File: config.mk
export PLATFORM = ihp-sg13g2
export DESIGN_NAME = mode_counter
export DESIGN_NICKNAME = d
export VERILOG_FILES = /design/src/rtl/counter_pkg.sv /design/src/rtl/cnt_prescaler.sv /design/src/rtl/register.sv /design/src/rtl/mode_counter.sv
export SDC_FILE = /design/constraint.sdc
export NUM_CORES = 1
export LEC_CHECK = 0
export BUFFER_PORTS_ARGS = -buffer_cell sg13g2_buf_2
export CAP_MARGIN = 15
export CORE_ASPECT_RATIO = 1.5
export CORE_UTILIZATION = 60
export DETAILED_ROUTE_END_ITERATION = 7
export HOLD_SLACK_MARGIN = 0.06
export MAX_ROUTING_LAYER = Metal4
export PLACE_DENSITY = 0.84
export SYNTH_ARGS = -nofsm -noshare
export SYNTH_HDL_FRONTEND = slang
export SYNTH_HIERARCHICAL = 1
export SYNTH_SLANG_ARGS = --single-unit
File: constraint.sdc
create_clock -name clk_i -period 4.8 [get_ports clk_i]
set_clock_uncertainty 0.1 [all_clocks]
set_input_delay 0.24 -clock clk_i [delete_from_list [all_inputs] [get_ports clk_i]]
set_output_delay 0.24 -clock clk_i [all_outputs]
set_load 0.01 [all_outputs]
File: src/rtl/counter_pkg.sv
`default_nettype none
// ============================================================================
//  Module      : counter_pkg
//  Description : Shared types for the mode_counter timer family.
//  Revision    : 1.0  initial release
// ============================================================================
package counter_pkg;

    typedef enum logic [1:0] {
        CNT_FREE     = 2'd0,
        CNT_PERIODIC = 2'd1,
        CNT_ONESHOT  = 2'd2,
        CNT_UPDOWN   = 2'd3
    } cnt_mode_e;

endpackage : counter_pkg
`default_nettype wire

File: src/rtl/cnt_prescaler.sv
`default_nettype none
// ============================================================================
//  Module      : cnt_prescaler
//  Description : Divide-by-(i_psc+1) of enabled cycles; o_tick marks the last
//                enabled cycle of each period. Used with MODE_COUNTER_PSC_EN.
//  Revision    : 1.0  initial release
// ============================================================================
module cnt_prescaler #(
    parameter int PSC_WIDTH = 8
) (
    input  logic                 i_clk,
    input  logic                 i_rst_n,
    input  logic                 i_en,
    input  logic                 i_clr,
    input  logic [PSC_WIDTH-1:0] i_psc,
    output logic                 o_tick
);

    logic [PSC_WIDTH-1:0] r_psc;
    logic [PSC_WIDTH-1:0] w_psc_nxt;

    assign o_tick = (r_psc == i_psc);

    always_comb begin
        w_psc_nxt = r_psc;
        if (i_clr) begin
            w_psc_nxt = '0;
        end else if (i_en) begin
            w_psc_nxt = o_tick ? '0 : r_psc + 1'b1;
        end
    end

    dffr #(.WIDTH(PSC_WIDTH)) u_psc_q (
        .i_clk   (i_clk),
        .i_rst_n (i_rst_n),
        .i_d     (w_psc_nxt),
        .o_q     (r_psc)
    );

endmodule : cnt_prescaler
`default_nettype wire

File: src/rtl/register.sv
`default_nettype none
// ============================================================================
//  Module      : dffr
//  Description : Generic register with asynchronous active-low reset.
//  Revision    : 1.0  initial release
// ============================================================================
module dffr #(
    parameter int               WIDTH     = 1,
    parameter logic [WIDTH-1:0] RESET_VAL = '0
) (
    input  logic             i_clk,
    input  logic             i_rst_n,
    input  logic [WIDTH-1:0] i_d,
    output logic [WIDTH-1:0] o_q
);

    always_ff @(posedge i_clk or negedge i_rst_n) begin
        if (!i_rst_n) begin
            o_q <= RESET_VAL;
        end else begin
            o_q <= i_d;
        end
    end

endmodule : dffr
`default_nettype wire

File: src/rtl/mode_counter.sv
`default_nettype none
// ============================================================================
//  Module      : mode_counter
//  Description : Multi-mode timer/counter (free, periodic, one-shot, triangle)
//                with compare match. Optional prescaler: MODE_COUNTER_PSC_EN.
//  Revision    : 1.0  initial release
// ============================================================================
module mode_counter
    import counter_pkg::*;
#(
    parameter int DATA_WIDTH = 16,
    parameter int PSC_WIDTH  = 8
) (
    input  logic                  clk_i,
    input  logic                  rst_n_i,
    input  logic                  clr_i,
    input  logic                  en_i,
    input  logic                  load_i,
    input  cnt_mode_e             mode_i,
    input  logic                  dir_i,
    input  logic [DATA_WIDTH-1:0] reload_i,
    input  logic [DATA_WIDTH-1:0] cmp_i,
    input  logic [PSC_WIDTH-1:0]  psc_i,
    input  logic [DATA_WIDTH-1:0] dat_i,
    output logic [DATA_WIDTH-1:0] dat_o,
    output logic                  dir_o,
    output logic                  ovf_o,
    output logic                  cmp_o,
    output logic                  busy_o
);

    localparam logic [DATA_WIDTH-1:0] c_cnt_max = '1;
    localparam logic [DATA_WIDTH-1:0] c_cnt_one = {{(DATA_WIDTH-1){1'b0}}, 1'b1};

    logic [DATA_WIDTH-1:0] r_cnt, w_cnt_nxt, w_top;
    logic                  r_dir, w_dir_nxt;
    logic                  r_done, w_done_nxt;
    logic                  r_ovf, w_ovf_nxt;
    logic                  r_cmp, w_cmp_nxt;
    logic                  w_tick, w_step, w_down, w_term;

`ifdef MODE_COUNTER_PSC_EN
    cnt_prescaler #(.PSC_WIDTH(PSC_WIDTH)) u_prescaler (
        .i_clk   (clk_i),
        .i_rst_n (rst_n_i),
        .i_en    (en_i),
        .i_clr   (clr_i | load_i),
        .i_psc   (psc_i),
        .o_tick  (w_tick)
    );
`else
    // Without the prescaler psc_i has no function.
    logic w_unused_psc;
    assign w_unused_psc = ^psc_i;
    assign w_tick       = 1'b1;
`endif

    always_comb begin
        w_top  = (mode_i == CNT_FREE) ? c_cnt_max : reload_i;
        w_down = (mode_i == CNT_UPDOWN) ? r_dir : dir_i;
        w_term = w_down ? (r_cnt == '0) : (r_cnt >= w_top);
        w_step = en_i & w_tick & ~((mode_i == CNT_ONESHOT) & r_done);

        w_cnt_nxt  = r_cnt;
        w_dir_nxt  = (mode_i == CNT_UPDOWN) ? r_dir : dir_i;
        w_done_nxt = r_done;
        w_ovf_nxt  = 1'b0;
        w_cmp_nxt  = 1'b0;

        if (clr_i) begin
            w_cnt_nxt  = '0;
            w_dir_nxt  = 1'b0;
            w_done_nxt = 1'b0;
        end else if (load_i) begin
            w_cnt_nxt  = dat_i;
            w_dir_nxt  = dir_i;
            w_done_nxt = 1'b0;
            w_cmp_nxt  = (dat_i == cmp_i);
        end else if (w_step) begin
            w_ovf_nxt = w_term;
            case (mode_i)
                CNT_FREE, CNT_PERIODIC: begin
                    if (w_term) begin
                        w_cnt_nxt = w_down ? w_top : '0;
                    end else begin
                        w_cnt_nxt = w_down ? r_cnt - 1'b1 : r_cnt + 1'b1;
                    end
                end
                CNT_ONESHOT: begin
                    if (w_term) begin
                        w_done_nxt = 1'b1;
                    end else begin
                        w_cnt_nxt = w_down ? r_cnt - 1'b1 : r_cnt + 1'b1;
                    end
                end
                default: begin
                    // Degenerate triangle: pinned at zero, every step is terminal.
                    if (reload_i == '0) begin
                        w_cnt_nxt = '0;
                        w_ovf_nxt = 1'b1;
                    end else if (w_term) begin
                        w_cnt_nxt = w_down ? c_cnt_one : reload_i - 1'b1;
                        w_dir_nxt = ~r_dir;
                    end else begin
                        w_cnt_nxt = w_down ? r_cnt - 1'b1 : r_cnt + 1'b1;
                    end
                end
            endcase
            w_cmp_nxt = (w_cnt_nxt != r_cnt) & (w_cnt_nxt == cmp_i);
        end
    end

    dffr #(.WIDTH(DATA_WIDTH)) u_cnt_q (
        .i_clk(clk_i), .i_rst_n(rst_n_i), .i_d(w_cnt_nxt), .o_q(r_cnt)
    );
    dffr #(.WIDTH(1)) u_dir_q (
        .i_clk(clk_i), .i_rst_n(rst_n_i), .i_d(w_dir_nxt), .o_q(r_dir)
    );
    dffr #(.WIDTH(1)) u_done_q (
        .i_clk(clk_i), .i_rst_n(rst_n_i), .i_d(w_done_nxt), .o_q(r_done)
    );
    dffr #(.WIDTH(1)) u_ovf_q (
        .i_clk(clk_i), .i_rst_n(rst_n_i), .i_d(w_ovf_nxt), .o_q(r_ovf)
    );
    dffr #(.WIDTH(1)) u_cmp_q (
        .i_clk(clk_i), .i_rst_n(rst_n_i), .i_d(w_cmp_nxt), .o_q(r_cmp)
    );

    assign dat_o  = r_cnt;
    assign dir_o  = r_dir;
    assign ovf_o  = r_ovf;
    assign cmp_o  = r_cmp;
    assign busy_o = en_i & ~((mode_i == CNT_ONESHOT) & r_done);

endmodule : mode_counter
`default_nettype wire
Yosys cells after proc, flatten, opt, wreduce, memory -nomap -nowiden
Index checks and enable logic that the tools add are counted.
{"block": "word_totals", "out_inout_bits": 20, "regBits": 20}
{"block": "op_classes", "n_eq_ne": 6, "n_addsub": 3, "bitwise": 5, "n_reduce_logical": 9, "muxes": 36, "order_cmp": 1}
{"op": "16-bit two-way mux", "n": 14}
{"op": "16-bit equality test", "n": 2}
{"op": "16-bit logical NOT", "n": 2}
{"op": "16-bit case mux with 2 select lines", "n": 1}
{"op": "16-bit by 1-bit subtractor with 16-bit output, second input constant", "n": 2}
{"op": "1-bit two-way mux", "n": 21}
{"op": "16-bit by 1-bit adder with 16-bit output, second input constant", "n": 1}
{"op": "16-bit >= comparator", "n": 1}
{"op": "16-bit != test", "n": 1}
{"op": "3-bit nonzero test", "n": 3}
{"op": "2-bit equality test, second input constant", "n": 2}
{"op": "1-bit AND", "n": 3}
{"op": "3-bit AND reduction", "n": 1}
{"op": "3-bit OR reduction", "n": 1}
{"op": "2-bit by 1-bit equality test with 1-bit output, second input constant", "n": 1}
{"op": "2-bit logical NOT", "n": 1}
{"op": "1-bit NOT", "n": 2}
{"op": "2-bit OR reduction", "n": 1}

Depth between registers and ports, before layout
Gate-level depths: netlist (run 1).
{"block": "logic_depth", "ltp_word": 15, "depth_mapped": 17, "ltp_nobuf": 12}

Hierarchy
Netlist (run 1), hierarchy kept.
{"module": "mode_counter", "seq_area_each_um2": 0.0, "area_each_um2": 6350.0, "cells_per_inst": 619, "instances": 1}
{"module": "dffr at u_cnt_q", "seq_area_each_um2": 783.8, "area_each_um2": 783.8, "cells_per_inst": 16, "instances": 1}
{"module": "dffr at u_cmp_q ...", "seq_area_each_um2": 49.0, "area_each_um2": 49.0, "cells_per_inst": 1, "instances": 4}

Least setup slack after synthesis (run 1)
OpenSTA, ideal clock, no wires.
{"block": "synth_timing", "kind": "input port to flip-flop", "startpoint": "in mode_i[1]", "endpoint": "reg u_cmp_q.o_q", "stages": 17, "path_slack_ns": 2.390, "n_path_buf": 5, "required_ns": 4.561, "t_arrival_ns": 2.172, "path_cell_list": "buf_8 > nand2_2 > buf_8 > a21o_1 > buf_4 > a221oi_1 > a21o_2 > nand4_1 > buf_4 > nand2_2 > buf_4 > mux2_1 > a221oi_1 > xor2_1 > nand4_1 > or4_1 > a221oi_1"}
{"block": "synth_between", "elab_chain_len": 15, "word_cells_on_any_way": 29, "classes_between": "order compare (1); eq/ne (5); mux (17); bitwise (4); reduce/logical (2)"}
{"item": "start: declaration", "line_no": "mode_counter.sv:19", "source": "input cnt_mode_e mode_i,"}
{"item": "2-bit logical NOT", "line_no": "mode_counter.sv:59, mode_counter.sv:81"}
{"item": "16-bit two-way mux", "line_no": "mode_counter.sv:59", "source": "w_top = (mode_i == CNT_FREE) ? c_cnt_max : reload_i;"}
{"item": "16-bit >= comparator", "line_no": "mode_counter.sv:61", "source": "w_term = w_down ? (r_cnt == '0) : (r_cnt >= w_top);"}
{"item": "1-bit two-way mux", "line_no": "mode_counter.sv:61"}
{"item": "16-bit two-way mux", "line_no": "mode_counter.sv:101", "source": "end else if (w_term) begin"}
{"item": "16-bit two-way mux", "line_no": "mode_counter.sv:98", "source": "if (reload_i == '0) begin"}
{"item": "16-bit case mux with 2 select lines", "line_no": "mode_counter.sv:81", "source": "case (mode_i)"}
{"item": "16-bit two-way mux", "line_no": "mode_counter.sv:79", "source": "end else if (w_step) begin"}
{"item": "16-bit two-way mux", "line_no": "mode_counter.sv:74", "source": "end else if (load_i) begin"}
{"item": "16-bit two-way mux", "line_no": "mode_counter.sv:70", "source": "if (clr_i) begin"}
{"item": "16-bit != test or 16-bit equality test (tied branches)", "line_no": "mode_counter.sv:109", "source": "w_cmp_nxt = (w_cnt_nxt != r_cnt) & (w_cnt_nxt == cmp_i);"}
{"item": "1-bit AND", "line_no": "mode_counter.sv:109"}
{"item": "1-bit two-way mux (*)", "line_no": "mode_counter.sv:79"}
{"item": "1-bit two-way mux (*)", "line_no": "mode_counter.sv:74"}
{"item": "1-bit two-way mux (*)", "line_no": "mode_counter.sv:70"}
{"item": "net w_cmp_nxt", "line_no": "mode_counter.sv:39", "source": "logic r_cmp, w_cmp_nxt;"}
{"item": "end signal: assignment", "line_no": "register.sv:21", "source": "o_q <= i_d;"}
{"item": "end: declaration", "line_no": "register.sv:14", "source": "output logic [WIDTH-1:0] o_q"}
Mark *: on every way through the listed nets, which the timed path passes. The rest lies on a longest branch. The select of a mux whose other input is x is not followed.
A chain may end at the register's enable or synchronous reset.

Worst setup path in the final report (run 1)
{"block": "layout_timing", "startpoint": "reg u_cnt_q.o_q[10]", "endpoint": "reg u_cmp_q.o_q"}
{"block": "layout_between", "elab_chain_len": 13, "word_cells_on_any_way": 20, "classes_between": "add/sub (2); order compare (1); eq/ne (2); mux (13); bitwise (1); reduce/logical (1)"}
{"item": "start: declaration", "line_no": "register.sv:14"}
{"item": "start signal: assignment", "line_no": "register.sv:21"}
{"item": "16-bit by 1-bit adder with 16-bit output (tied with other cells)", "line_no": "mode_counter.sv:86, mode_counter.sv:93, mode_counter.sv:105"}
{"item": "16-bit two-way mux or 1-bit two-way mux (tied branches)"}
{"item": "16-bit two-way mux", "line_no": "mode_counter.sv:101"}
{"item": "16-bit two-way mux", "line_no": "mode_counter.sv:98"}
{"item": "16-bit case mux with 2 select lines", "line_no": "mode_counter.sv:81"}
{"item": "16-bit two-way mux", "line_no": "mode_counter.sv:79"}
{"item": "16-bit two-way mux", "line_no": "mode_counter.sv:74"}
{"item": "16-bit two-way mux", "line_no": "mode_counter.sv:70"}
{"item": "16-bit != test or 16-bit equality test (tied branches)", "line_no": "mode_counter.sv:109"}
{"item": "1-bit AND (*)", "line_no": "mode_counter.sv:109"}
{"item": "1-bit two-way mux (*)", "line_no": "mode_counter.sv:79"}
{"item": "1-bit two-way mux (*)", "line_no": "mode_counter.sv:74"}
{"item": "1-bit two-way mux (*)", "line_no": "mode_counter.sv:70"}
{"item": "net w_cmp_nxt", "line_no": "mode_counter.sv:39"}
Marked as above.

==> results of run 1 <==
## cell usage after synthesis (20+ instances only)
cell type,instances,share of area
a21oi_1,42,0.052
a221oi_1,23,0.046
buf_1,23,0.023
dfrbpq_1,20,0.13
inv_1,20,0.015
nand2_1,59,0.058
nand2b_1,28,0.035
nor2_1,62,0.061
nor3_1,39,0.048
nor4_1,24,0.036
o21ai_1,59,0.073
xnor2_1,40,0.079
## state kept, by name, indices dropped and copies added, names as in the netlist
register and cells:
u_cmp_q/o_q 1, u_cnt_q/o_q 16, u_dir_q/o_q 1, u_done_q/o_q 1
u_ovf_q/o_q 1
## power breakdown
group | internal [mW] | switching, mW
logic | 0.107 | 0.163
clock network | 0.0384 | 0.0400
registers | 0.237 | 0.0112
total | 0.382 | 0.214
## final cells by class
| class | count | area (µm²) | area share |
|---|---|---|---|
| clock buffer | 5 | 72.58 | 0.009309 |
| multi-input combinational | 538 | 5541 | 0.7107 |
| timing repair buffer | 131 | 1087 | 0.1394 |
| inverter | 21 | 116.1 | 0.01489 |
| sequential | 20 | 979.8 | 0.1257 |
## through the flow
step	instance area, µm²	utilization	power [mW]	instances	hold WS [ns]
after floorplan	7330	-	0.4350	639	0.1645
after global placement	7724	0.6504	0.5069	710	0.1762
after detailed placement	7724	0.6504	0.5135	710	0.1883
after CTS	7796	0.6565	0.5904	715	0.08044
after global routing	7796	0.6565	0.6280	715	0.08381
final	7796	0.6565	0.5963	715	0.08840
## cells by family (layout without fill, tap and decap cells)
| logic type | after synthesis | in the layout | share of synthesized area |
|---|---|---|---|
| buf+inv | 81 | 157 | 0.1104 |
| xor+xnor | 57 | 57 | 0.1129 |
| mux | 9 | 9 | 0.02228 |
| compound gates | 149 | 149 | 0.2121 |
| simple gates | 323 | 323 | 0.4087 |
| flops | 20 | 20 | 0.1337 |
## final timing paths
check / start / slack (ns) / endpoint / depth (start not counted)
min in group asynchronous: rst_n_i / 0.19 / u_cnt_q/o_q[10]$_DFF_PN0_ / 1
max in group asynchronous: rst_n_i / 3.85 / u_done_q/o_q$_DFF_PN0_ / 3
setup reg to reg: u_cnt_q/o_q[10]$_DFF_PN0_ / 1.53 / u_cmp_q/o_q$_DFF_PN0_ / 16
hold / removal: clr_i / 0.09 / u_cnt_q/o_q[8]$_DFF_PN0_ / 2
setup / recovery: u_cnt_q/o_q[10]$_DFF_PN0_ / 1.53 / u_cmp_q/o_q$_DFF_PN0_ / 16
hold reg to reg: u_done_q/o_q$_DFF_PN0_ / 0.20 / u_done_q/o_q$_DFF_PN0_ / 2
## metal layers
metal / up-vias / wire length (µm) / GRT usage
Metal5: - / 0 / -
Metal4: 0 / 3572 / 0.03196
Metal3: 504 / 7584 / 0.1684
Metal2: 2366 / 9614 / 0.3702
Metal1: 2433 / - / -
==> run_results.csv, run 1 <==
group,metric,value,unit
cells_and_area,drive_above_1_share,0.1371,
global_routing,grt_max_degree,9,
worst_setup_path,path_cells,"buf_1 -> buf_1 -> nand2b_1 -> a21o_1 -> nand4_1 -> a221oi_1 -> nand2b_1 -> buf_1 -> a21oi_2 -> buf_1 -> a221oi_1 -> a21o_1 -> and4_1 -> nand4_1 -> or4_1 -> a221oi_1",
timing,slew_headroom,0.8211,
timing,worst_pin_slew,0.4486,ns
die,initial_utilization,0.6173,
power_and_ir_drop,leakage,278.9,nW
drt,firstDrtPassIters,5,
timing,setup_viol,0,
clocking,tritoncts,"built",
worst_setup_path,path_class,"flop to flop",
die,taps,0,
timing,rsz0062_at_grt,"false",
global_routing,grt-ovfl-total,0,
worst_setup_path,path_max_fanout,7,
yosys,syn_area_per_cell,11.47,µm²
cells_and_area,final_common_cell,"buf_2",
die,row_count,35,
power_and_ir_drop,irDropWorstVdd,1.039,mV
timing,drv_fanout,0,
cells_and_area,nNetsFinal,781,
cells_and_area,nFillCells,713,
clocking,root_buffer,"buf_4",
die,io_pins,84,
yosys,synthFlopType,"dfrbpq_1",
drt,route.detailed.drc,0,
worst_hold_path,hp-class,"primary input to flop",
worst_setup_path,cpLargestDelayFamily,"compound AO/OA/AOI/OAI gates",
drt,wire_per_inst,29.05,µm
drt,avgViaCountPerCell,7.417,
drt,antenna_left,0,
drt,drt-initial-drc-count,700,
placement,pre_cts_slack,1.572,ns
clocking,cts_buffers,5,
yosys,synthesis.nets,703,
timing,slew_violations,0,
global_routing,grt_pass1_wl,32280,µm
placement,port_buffers,75,
outcome,outcome,"completed",
clocking,clk_latency,0.19,ns
timing,fin_crit_sh,0.6802,
power_and_ir_drop,powerDensity,76.48,nW/µm²
worst_setup_path,required,4.74,ns
drt,vias,5303,
timing,min_period,3.265,ns
yosys,syn_inst,639,
die,chipWidth,125.2,µm
die,core,11880,µm²
timing,hold_violations,0,
cells_and_area,final_cell_mix,"buf_2, nor2_1, nand2_1, o21ai_1, buf_1",
worst_setup_path,critical_path.slowest_cell,"a221oi_1",
timing,fin_ws,1.535,ns
worst_setup_path,crit_buf_inv,4,
clocking,h-tree-depth,2,
placement,dp_hpwl,17420,µm
yosys,syn_area,7330,µm²
worst_setup_path,crit_arrival,3.20,ns
clocking,clk_path_buf_depth,2,
yosys,synth_cell_types,37,
cells_and_area,synthToLayoutAreaGrowth,6.361,%
global_routing,grt_pass1_vias,4862,
worst_setup_path,cp-end-kind,"flop",
clocking,cts_sinks,20,
clocking,postCtsSetupBuffers,0,
cells_and_area,n_antenna_cell,0,
placement,gp_congestion,0.7839,
worst_setup_path,cpMostUsedCell,"buf_1",
yosys,ys_seq_area_frac,0.1337,
run,max-cap-violations,0,
yosys,yosysWarnings,8,
yosys,ys_seq_elements,20,
timing,fmax,0.3063,GHz
global_routing,antenna_found_initial,0,
worst_setup_path,critPathLaunchType,"flop",
die,die_y,170.4,µm
worst_setup_path,critical-path-max-stage-delay,0.40,ns
die,die_area,21340,µm²
global_routing,grt_usage,0.1879,
timing,setup_tns,0,ns
clocking,postCtsHoldBufs,0,
clocking,cts_resized,0,
clocking,clk_pin_slew,0.04,ns
drt,drt_wl_total,20770,µm
Note: power is estimated with default switching activity, not from simulation.
==> run 2: changes to the inputs <==
==> constraint.sdc (replaced) <==
create_clock -name clk_i -period 3.25 [get_ports clk_i]
set_clock_uncertainty 0.1 [all_clocks]
set_input_delay 0.1625 -clock clk_i [delete_from_list [all_inputs] [get_ports clk_i]]
set_output_delay 0.1625 -clock clk_i [all_outputs]
set_load 0.01 [all_outputs]
==> run 2 against run 1 <==
Clock power rose by 44%. Flip-flop and latch count is the same. Final area is 1.0% higher. Wire length grew 2.4%. Combinational power is 50% higher. Worst setup slack got worse by 1.3 ns. Sequential share of layout area shrank 0.13 points. Register-to-register slack worse by 1.3 ns. Non-clock buffer count is 8 higher. Sequential power increased by 48%. Critical path type unchanged.
==> run_results.csv, run 2 (synthesized netlist as in run 1, its figures left out) <==
group,metric,value,unit
clocking,clk_pin_slew,0.04,ns
worst_hold_path,hold-path-cell-count,3,
die,chipWidth,125.2,µm
drt,vias,5453,
cells_and_area,nNetsFinal,789,
worst_setup_path,cpMostUsedCell,"a221oi_1",
worst_setup_path,critPathLaunchType,"flop",
cells_and_area,nFillCells,662,
worst_setup_path,rr_endpoint,"u_cmp_q/o_q$_DFF_PN0_",
timing,slew_violations,0,
timing,worst_pin_slew,0.4533,ns
drt,avgViaCountPerCell,7.542,
drt,firstDrtPassIters,5,
power_and_ir_drop,p_clk_frac,0.128,
timing,fmax,0.3372,GHz
placement,placed_cell_area,7771,µm²
worst_setup_path,cpLargestDelayFamily,"compound AO/OA/AOI/OAI gates",
clocking,cts_sinks,20,
global_routing,grt_pass1_wl,32720,µm
worst_setup_path,path_max_fanout,8,
worst_hold_path,holdPathEnd,"u_done_q/o_q$_DFF_PN0_",
worst_setup_path,cp-end-kind,"flop",
worst_setup_path,path_cells,"inv_1 -> a21o_1 -> nand4_1 -> a221oi_1 -> o21ai_1 -> or3_1 -> a221oi_1 -> xor2_1 -> o21ai_1 -> or3_1 -> or4_1 -> a221oi_1",
cells_and_area,multiInputGateArea,5541,µm²
worst_setup_path,r2r_start,"u_cnt_q/o_q[11]$_DFF_PN0_",
worst_setup_path,rrSetupSlack,0.28,ns
drt,route.detailed.drc,0,
drt,wire_per_inst,29.41,µm
timing,rsz0062_at_grt,"false",
worst_setup_path,required,3.19,ns
timing,setup_tns,0,ns
clocking,postCtsSetupBuffers,0,
power_and_ir_drop,comb_power_share,0.457,
die,row_count,35,
die,die_area,21340,µm²
worst_hold_path,hold_start,"en_i",
cells_and_area,final_common_cell,"buf_2",
global_routing,grt_usage,0.1903,
clocking,root_buffer,"buf_4",
power_and_ir_drop,p_seq_frac,0.415,
worst_setup_path,path_class,"flop to flop",
cells_and_area,n_antenna_cell,0,
timing,setup_viol,0,
cells_and_area,regArea,979.8,µm²
die,io_pins,84,
run,max-cap-violations,0,
power_and_ir_drop,leakage,281.4,nW
global_routing,antenna_found_initial,0,
worst_setup_path,crit_buf_inv,1,
cells_and_area,finalInstanceArea,7876,µm²
worst_hold_path,hp-class,"primary input to flop",
clocking,cts_resized,0,
power_and_ir_drop,swShare,0.3594,
power_and_ir_drop,p_sw,0.3181,mW
worst_setup_path,critical_path.slowest_cell,"a221oi_1",
clocking,clk_latency,0.19,ns
placement,gp_congestion,0.7367,
clocking,clk_path_buf_depth,2,
die,die_y,170.4,µm
global_routing,grt_pass1_vias,4923,
timing,drv_fanout,0,
placement,dp_hpwl,17920,µm
worst_setup_path,reg2reg_depth,12,
timing,hold_violations,0,
drt,drt-initial-drc-count,613,
power_and_ir_drop,irDropWorstVdd,1.912,mV
cells_and_area,largest-register,"u_cnt_q/o_q",
drt,antenna_left,0,
power_and_ir_drop,intPower,0.5669,mW
cells_and_area,largest_reg_flops,16,
cells_and_area,final_cell_mix,"buf_2, nor2_1, buf_1",
clocking,cts_buffers,5,
global_routing,grt_max_degree,9,
cells_and_area,drive_above_1_share,0.1383,
timing,fin_crit_sh,0.9126,
die,taps,0,
timing,min_period,2.966,ns
worst_setup_path,crit_arrival,2.91,ns
worst_setup_path,critical-path-max-stage-delay,0.36,ns
clocking,h-tree-depth,2,
worst_setup_path,crit_path_start,"u_cnt_q/o_q[11]$_DFF_PN0_",
outcome,outcome,"completed",
timing,slew_headroom,0.8192,
global_routing,grt-ovfl-total,0,
placement,port_buffers,75,
cells_and_area,synthToLayoutAreaGrowth,7.450,%
cells_and_area,final_core_util,0.6633,
die,core,11880,µm²
drt,drt_wl_total,21260,µm
die,initial_utilization,0.6173,
clocking,tritoncts,"built",
power_and_ir_drop,powerDensity,112.4,nW/µm²
==> run 2: power by group through the flow <==
stage	Clock, mW	Sequential [mW]	Combinational, mW
final	0.113	0.368	0.405
after global routing	0.125	0.369	0.438
after CTS	0.113	0.367	0.394
after detailed placement	0	0.371	0.392
after global placement	0	0.371	0.380
after floorplan	0	0.362	0.281
==> run 2: layer usage <==
| metal | wire length [µm] | up-vias | part of all wire | global-route usage |
|---|---|---|---|---|
| Metal4 | 3738 | 0 | 0.18 | 0.03196 |
| Metal3 | 7726 | 542 | 0.36 | 0.1656 |
| Metal2 | 9796 | 2466 | 0.46 | 0.3819 |
| Metal5 | 0 | - | 0 | - |
| Metal1 | - | 2445 | - | - |
==> run 2: cell type report <==
type | instances | share of cell area
inverters | 21 | 0.01474
flip-flops and latches | 20 | 0.1244
multi-input cells | 538 | 0.7035
repair buffers | 139 | 0.1481
clock buffers | 5 | 0.009214
==> run 2: metrics by stage <==
stage | worst slack (ns) | hold slack [ns] | cells | power [mW]
3_5_place_dp | 0.3186 | 0.1944 | 716 | 0.7625
3_3_place_gp | 0.3978 | 0.1766 | 716 | 0.7507
2_1_floorplan | 0.9170 | 0.1595 | 639 | 0.6424
6_report | 0.2840 | 0.07835 | 723 | 0.8853
4_1_cts | 0.3569 | 0.06415 | 722 | 0.8748
5_1_grt | 0.1305 | 0.07193 | 723 | 0.9317
==> run 2: what timing repair did <==
action	CTS	global route
hold endpoints to repair	3	1
endpoints found under the setup margin	0	0
hold buffers	1	1
==> run 2: worst max path at each step <==
stage                                  to  cells after the start
CTS                 u_cmp_q/o_q$_DFF_PN0_                     12
detailed placement  u_cmp_q/o_q$_DFF_PN0_                     14
global route        u_cmp_q/o_q$_DFF_PN0_                     13
floorplan           u_cmp_q/o_q$_DFF_PN0_                     17
global placement    u_cmp_q/o_q$_DFF_PN0_                     14
finish              u_cmp_q/o_q$_DFF_PN0_                     12
==> run 2: worst min-delay path: stages <==
cell	delay [ns]
buf_2	0.06
a21oi_1	0.07
nor3_1	0.04
==> run 3: changes to the inputs <==
--- a/config.mk
+++ b/config.mk
@@ -5,14 +5,15 @@
 export SDC_FILE = /design/constraint.sdc
 export NUM_CORES = 1
 export LEC_CHECK = 0
+export ABC_AREA = 1
 export BUFFER_PORTS_ARGS = -buffer_cell sg13g2_buf_2
 export CAP_MARGIN = 15
-export CORE_ASPECT_RATIO = 1.5
-export CORE_UTILIZATION = 60
+export CORE_ASPECT_RATIO = 1.1
+export CORE_UTILIZATION = 59
 export DETAILED_ROUTE_END_ITERATION = 7
 export HOLD_SLACK_MARGIN = 0.06
 export MAX_ROUTING_LAYER = Metal4
-export PLACE_DENSITY = 0.84
+export PLACE_DENSITY = 0.83
 export SYNTH_ARGS = -nofsm -noshare
 export SYNTH_HDL_FRONTEND = slang
 export SYNTH_HIERARCHICAL = 1
==> run 3 against run 2 <==
Clock power is essentially flat. Flip-flop and latch count did not move. Sequential share of layout area increased by 0.34 points. Critical path type is now primary input to flop. Global-route usage decreased by 2.0 points. Highest routed layer unchanged.
==> run_results.csv, run 3 <==
group,metric,value,unit
placement,pre_cts_slack,0.1684,ns
worst_setup_path,cp-end-kind,"flop",
timing,fin_crit_sh,0.9125,
placement,placed_cell_area,7528,µm²
worst_hold_path,hold-path-cell-count,3,
clocking,clk_latency,0.19,ns
timing,rsz0062_at_grt,"false",
power_and_ir_drop,powerDensity,136.4,nW/µm²
clocking,tritoncts,"built",
cells_and_area,final_core_util,0.6872,
cells_and_area,nNetsFinal,856,
global_routing,grt_max_degree,9,
placement,port_buffers,75,
yosys,synthesis.nets,756,
cells_and_area,n_antenna_cell,0,
cells_and_area,regArea,979.8,µm²
yosys,synthFlopType,"dfrbpq_1",
yosys,synth_commonest_cells,"nand2_1, inv_1, nor2_1",
worst_setup_path,crit_arrival,2.93,ns
power_and_ir_drop,intPower,0.6305,mW
global_routing,antenna_found_initial,0,
clocking,clk_path_buf_depth,2,
power_and_ir_drop,swShare,0.3967,
yosys,synth_cell_types,31,
power_and_ir_drop,comb_power_share,0.534,
yosys,synth_area_leaders,"nand2_1, dfrbpq_1, o21ai_1, xnor2_1, nor2_1",
clocking,postCtsHoldBufs,4,
timing,slew_violations,0,
worst_setup_path,critPathLaunchType,"primary input",
yosys,yosysTopAreaCell,"nand2_1",
timing,fmax,0.3372,GHz
worst_setup_path,rrSetupSlack,0.36,ns
drt,route.detailed.drc,0,
global_routing,grt-ovfl-total,0,
worst_setup_path,path_max_fanout,8,
placement,gp_congestion,0.7359,
cells_and_area,drive_above_1_share,0.1291,
cells_and_area,largest-register,"u_cnt_q/o_q",
power_and_ir_drop,irDropWorstVdd,3.710,mV
drt,wire_per_inst,22.89,µm
worst_setup_path,cpMostUsedCell,"nand2_1",
timing,setup_viol,0,
clocking,cts_resized,0,
drt,avgViaCountPerCell,6.256,
cells_and_area,finalInstanceArea,7666,µm²
global_routing,grt_usage,0.1700,
cells_and_area,largest_reg_flops,16,
yosys,ys_seq_area_frac,0.1449,
power_and_ir_drop,p_seq_frac,0.358,
worst_hold_path,hp-class,"primary input to flop",
clocking,h-tree-depth,2,
timing,setup_tns,0,ns
die,chipWidth,137.1,µm
clocking,postCtsSetupBuffers,0,
die,initial_utilization,0.6064,
drt,drt_wl_total,18090,µm
timing,worst_pin_slew,0.4185,ns
global_routing,grt_pass1_vias,4649,
outcome,outcome,"completed",
die,die_area,20190,µm²
die,die_y,147.3,µm
yosys,ys_seq_elements,20,
placement,dp_hpwl,15340,µm
die,taps,0,
clocking,clk_pin_slew,0.04,ns
cells_and_area,final_cell_mix,"nand2_1, inv_1, buf_2",
cells_and_area,synthToLayoutAreaGrowth,13.33,%
timing,min_period,2.966,ns
drt,firstDrtPassIters,4,
timing,hold_violations,0,
power_and_ir_drop,total_power,1.046,mW
yosys,syn_inst,692,
run,max-cap-violations,0,
worst_setup_path,r2r_start,"u_dir_q/o_q$_DFF_PN0_",
timing,whs,0.07033,ns
cells_and_area,multiInputGateArea,5055,µm²
timing,drv_fanout,0,
timing,slew_headroom,0.8331,
yosys,syn_area_per_cell,9.775,µm²
clocking,cts_buffers,5,
clocking,root_buffer,"buf_4",
worst_setup_path,critical_path.slowest_cell,"nor2_1",
yosys,yosysWarnings,8,
die,row_count,29,
global_routing,grt_pass1_wl,28580,µm
placement,dp_cells,781,
die,core,11150,µm²
yosys,synth_most_common_cell,"nand2_1",
power_and_ir_drop,leakage,246.3,nW
cells_and_area,nFillCells,653,
worst_setup_path,path_class,"primary input to flop",
power_and_ir_drop,p_clk_frac,0.108,
worst_setup_path,required,3.21,ns
worst_setup_path,reg2reg_depth,23,
yosys,syn_area,6764,µm²
timing,fin_ws,0.2844,ns
drt,vias,4942,
clocking,cts_sinks,20,
worst_setup_path,critical_path.endpoint,"u_cmp_q/o_q$_DFF_PN0_",
drt,antenna_left,0,
drt,drt-initial-drc-count,414,
worst_setup_path,crit_path_start,"mode_i[1]",
yosys,synth_top_area_frac,0.1931,
worst_setup_path,rr_endpoint,"u_cmp_q/o_q$_DFF_PN0_",
cells_and_area,final_common_cell,"nand2_1",
worst_setup_path,critical-path-max-stage-delay,0.24,ns
cells_and_area,final_cells,790,
die,io_pins,84,
power_and_ir_drop,p_sw,0.4148,mW
## run 3: logic make-up after synthesis
| kind of cell | synth area share |
|---|---|
| and+or+nand+nor | 0.4681 |
| AOI/OAI and AO/OA | 0.1676 |
| buffers and inverters | 0.1078 |
| xor gates and xnor gates | 0.1116 |
| DFF | 0.1449 |
## run 3: worst min-delay path by stage
stage | slack (ns) | startpoint | endpoint
6_report | 0.07 | dat_i[8] | u_cnt_q/o_q[8]$_DFF_PN0_
5_1_grt | 0.06 | dat_i[8] | u_cnt_q/o_q[8]$_DFF_PN0_
4_1_cts | 0.06 | dat_i[8] | u_cnt_q/o_q[8]$_DFF_PN0_
3_5_place_dp | 0.20 | u_done_q/o_q$_DFF_PN0_ | u_done_q/o_q$_DFF_PN0_
3_3_place_gp | 0.20 | u_done_q/o_q$_DFF_PN0_ | u_done_q/o_q$_DFF_PN0_
2_1_floorplan | 0.12 | clr_i | u_cmp_q/o_q$_DFF_PN0_
## run 3: cell type report
cell class / instances / area share
clock buffers: 5 / 0.009467
flip-flops and latches: 20 / 0.1278
multi-input cells: 562 / 0.6594
repair buffers: 122 / 0.1453
inverters: 81 / 0.05799
## run 3: power groups by stage
| stage | clock network (mW) | registers, mW | logic, mW |
|---|---|---|---|
| global route | 0.124 | 0.376 | 0.618 |
| floorplan | 0 | 0.372 | 0.386 |
| global placement | 0 | 0.377 | 0.528 |
| CTS | 0.113 | 0.374 | 0.549 |
| finish | 0.113 | 0.374 | 0.558 |
| detailed placement | 0 | 0.378 | 0.543 |
## run 3: critical path, delay by kind of cell
kind,cells,cell delay (ns)
AOI/OAI and AO/OA,2,0.18
buffers and inverters,6,0.77
and+or+nand+nor,19,1.79
## run 3: metal layers
layer,global-route usage,up-vias,wire length (µm)
Metal2,0.3194,2208,8370
Metal5,-,-,0
Metal3,0.1811,300,7833
Metal4,0.005381,0,1883
Metal1,-,2434,-
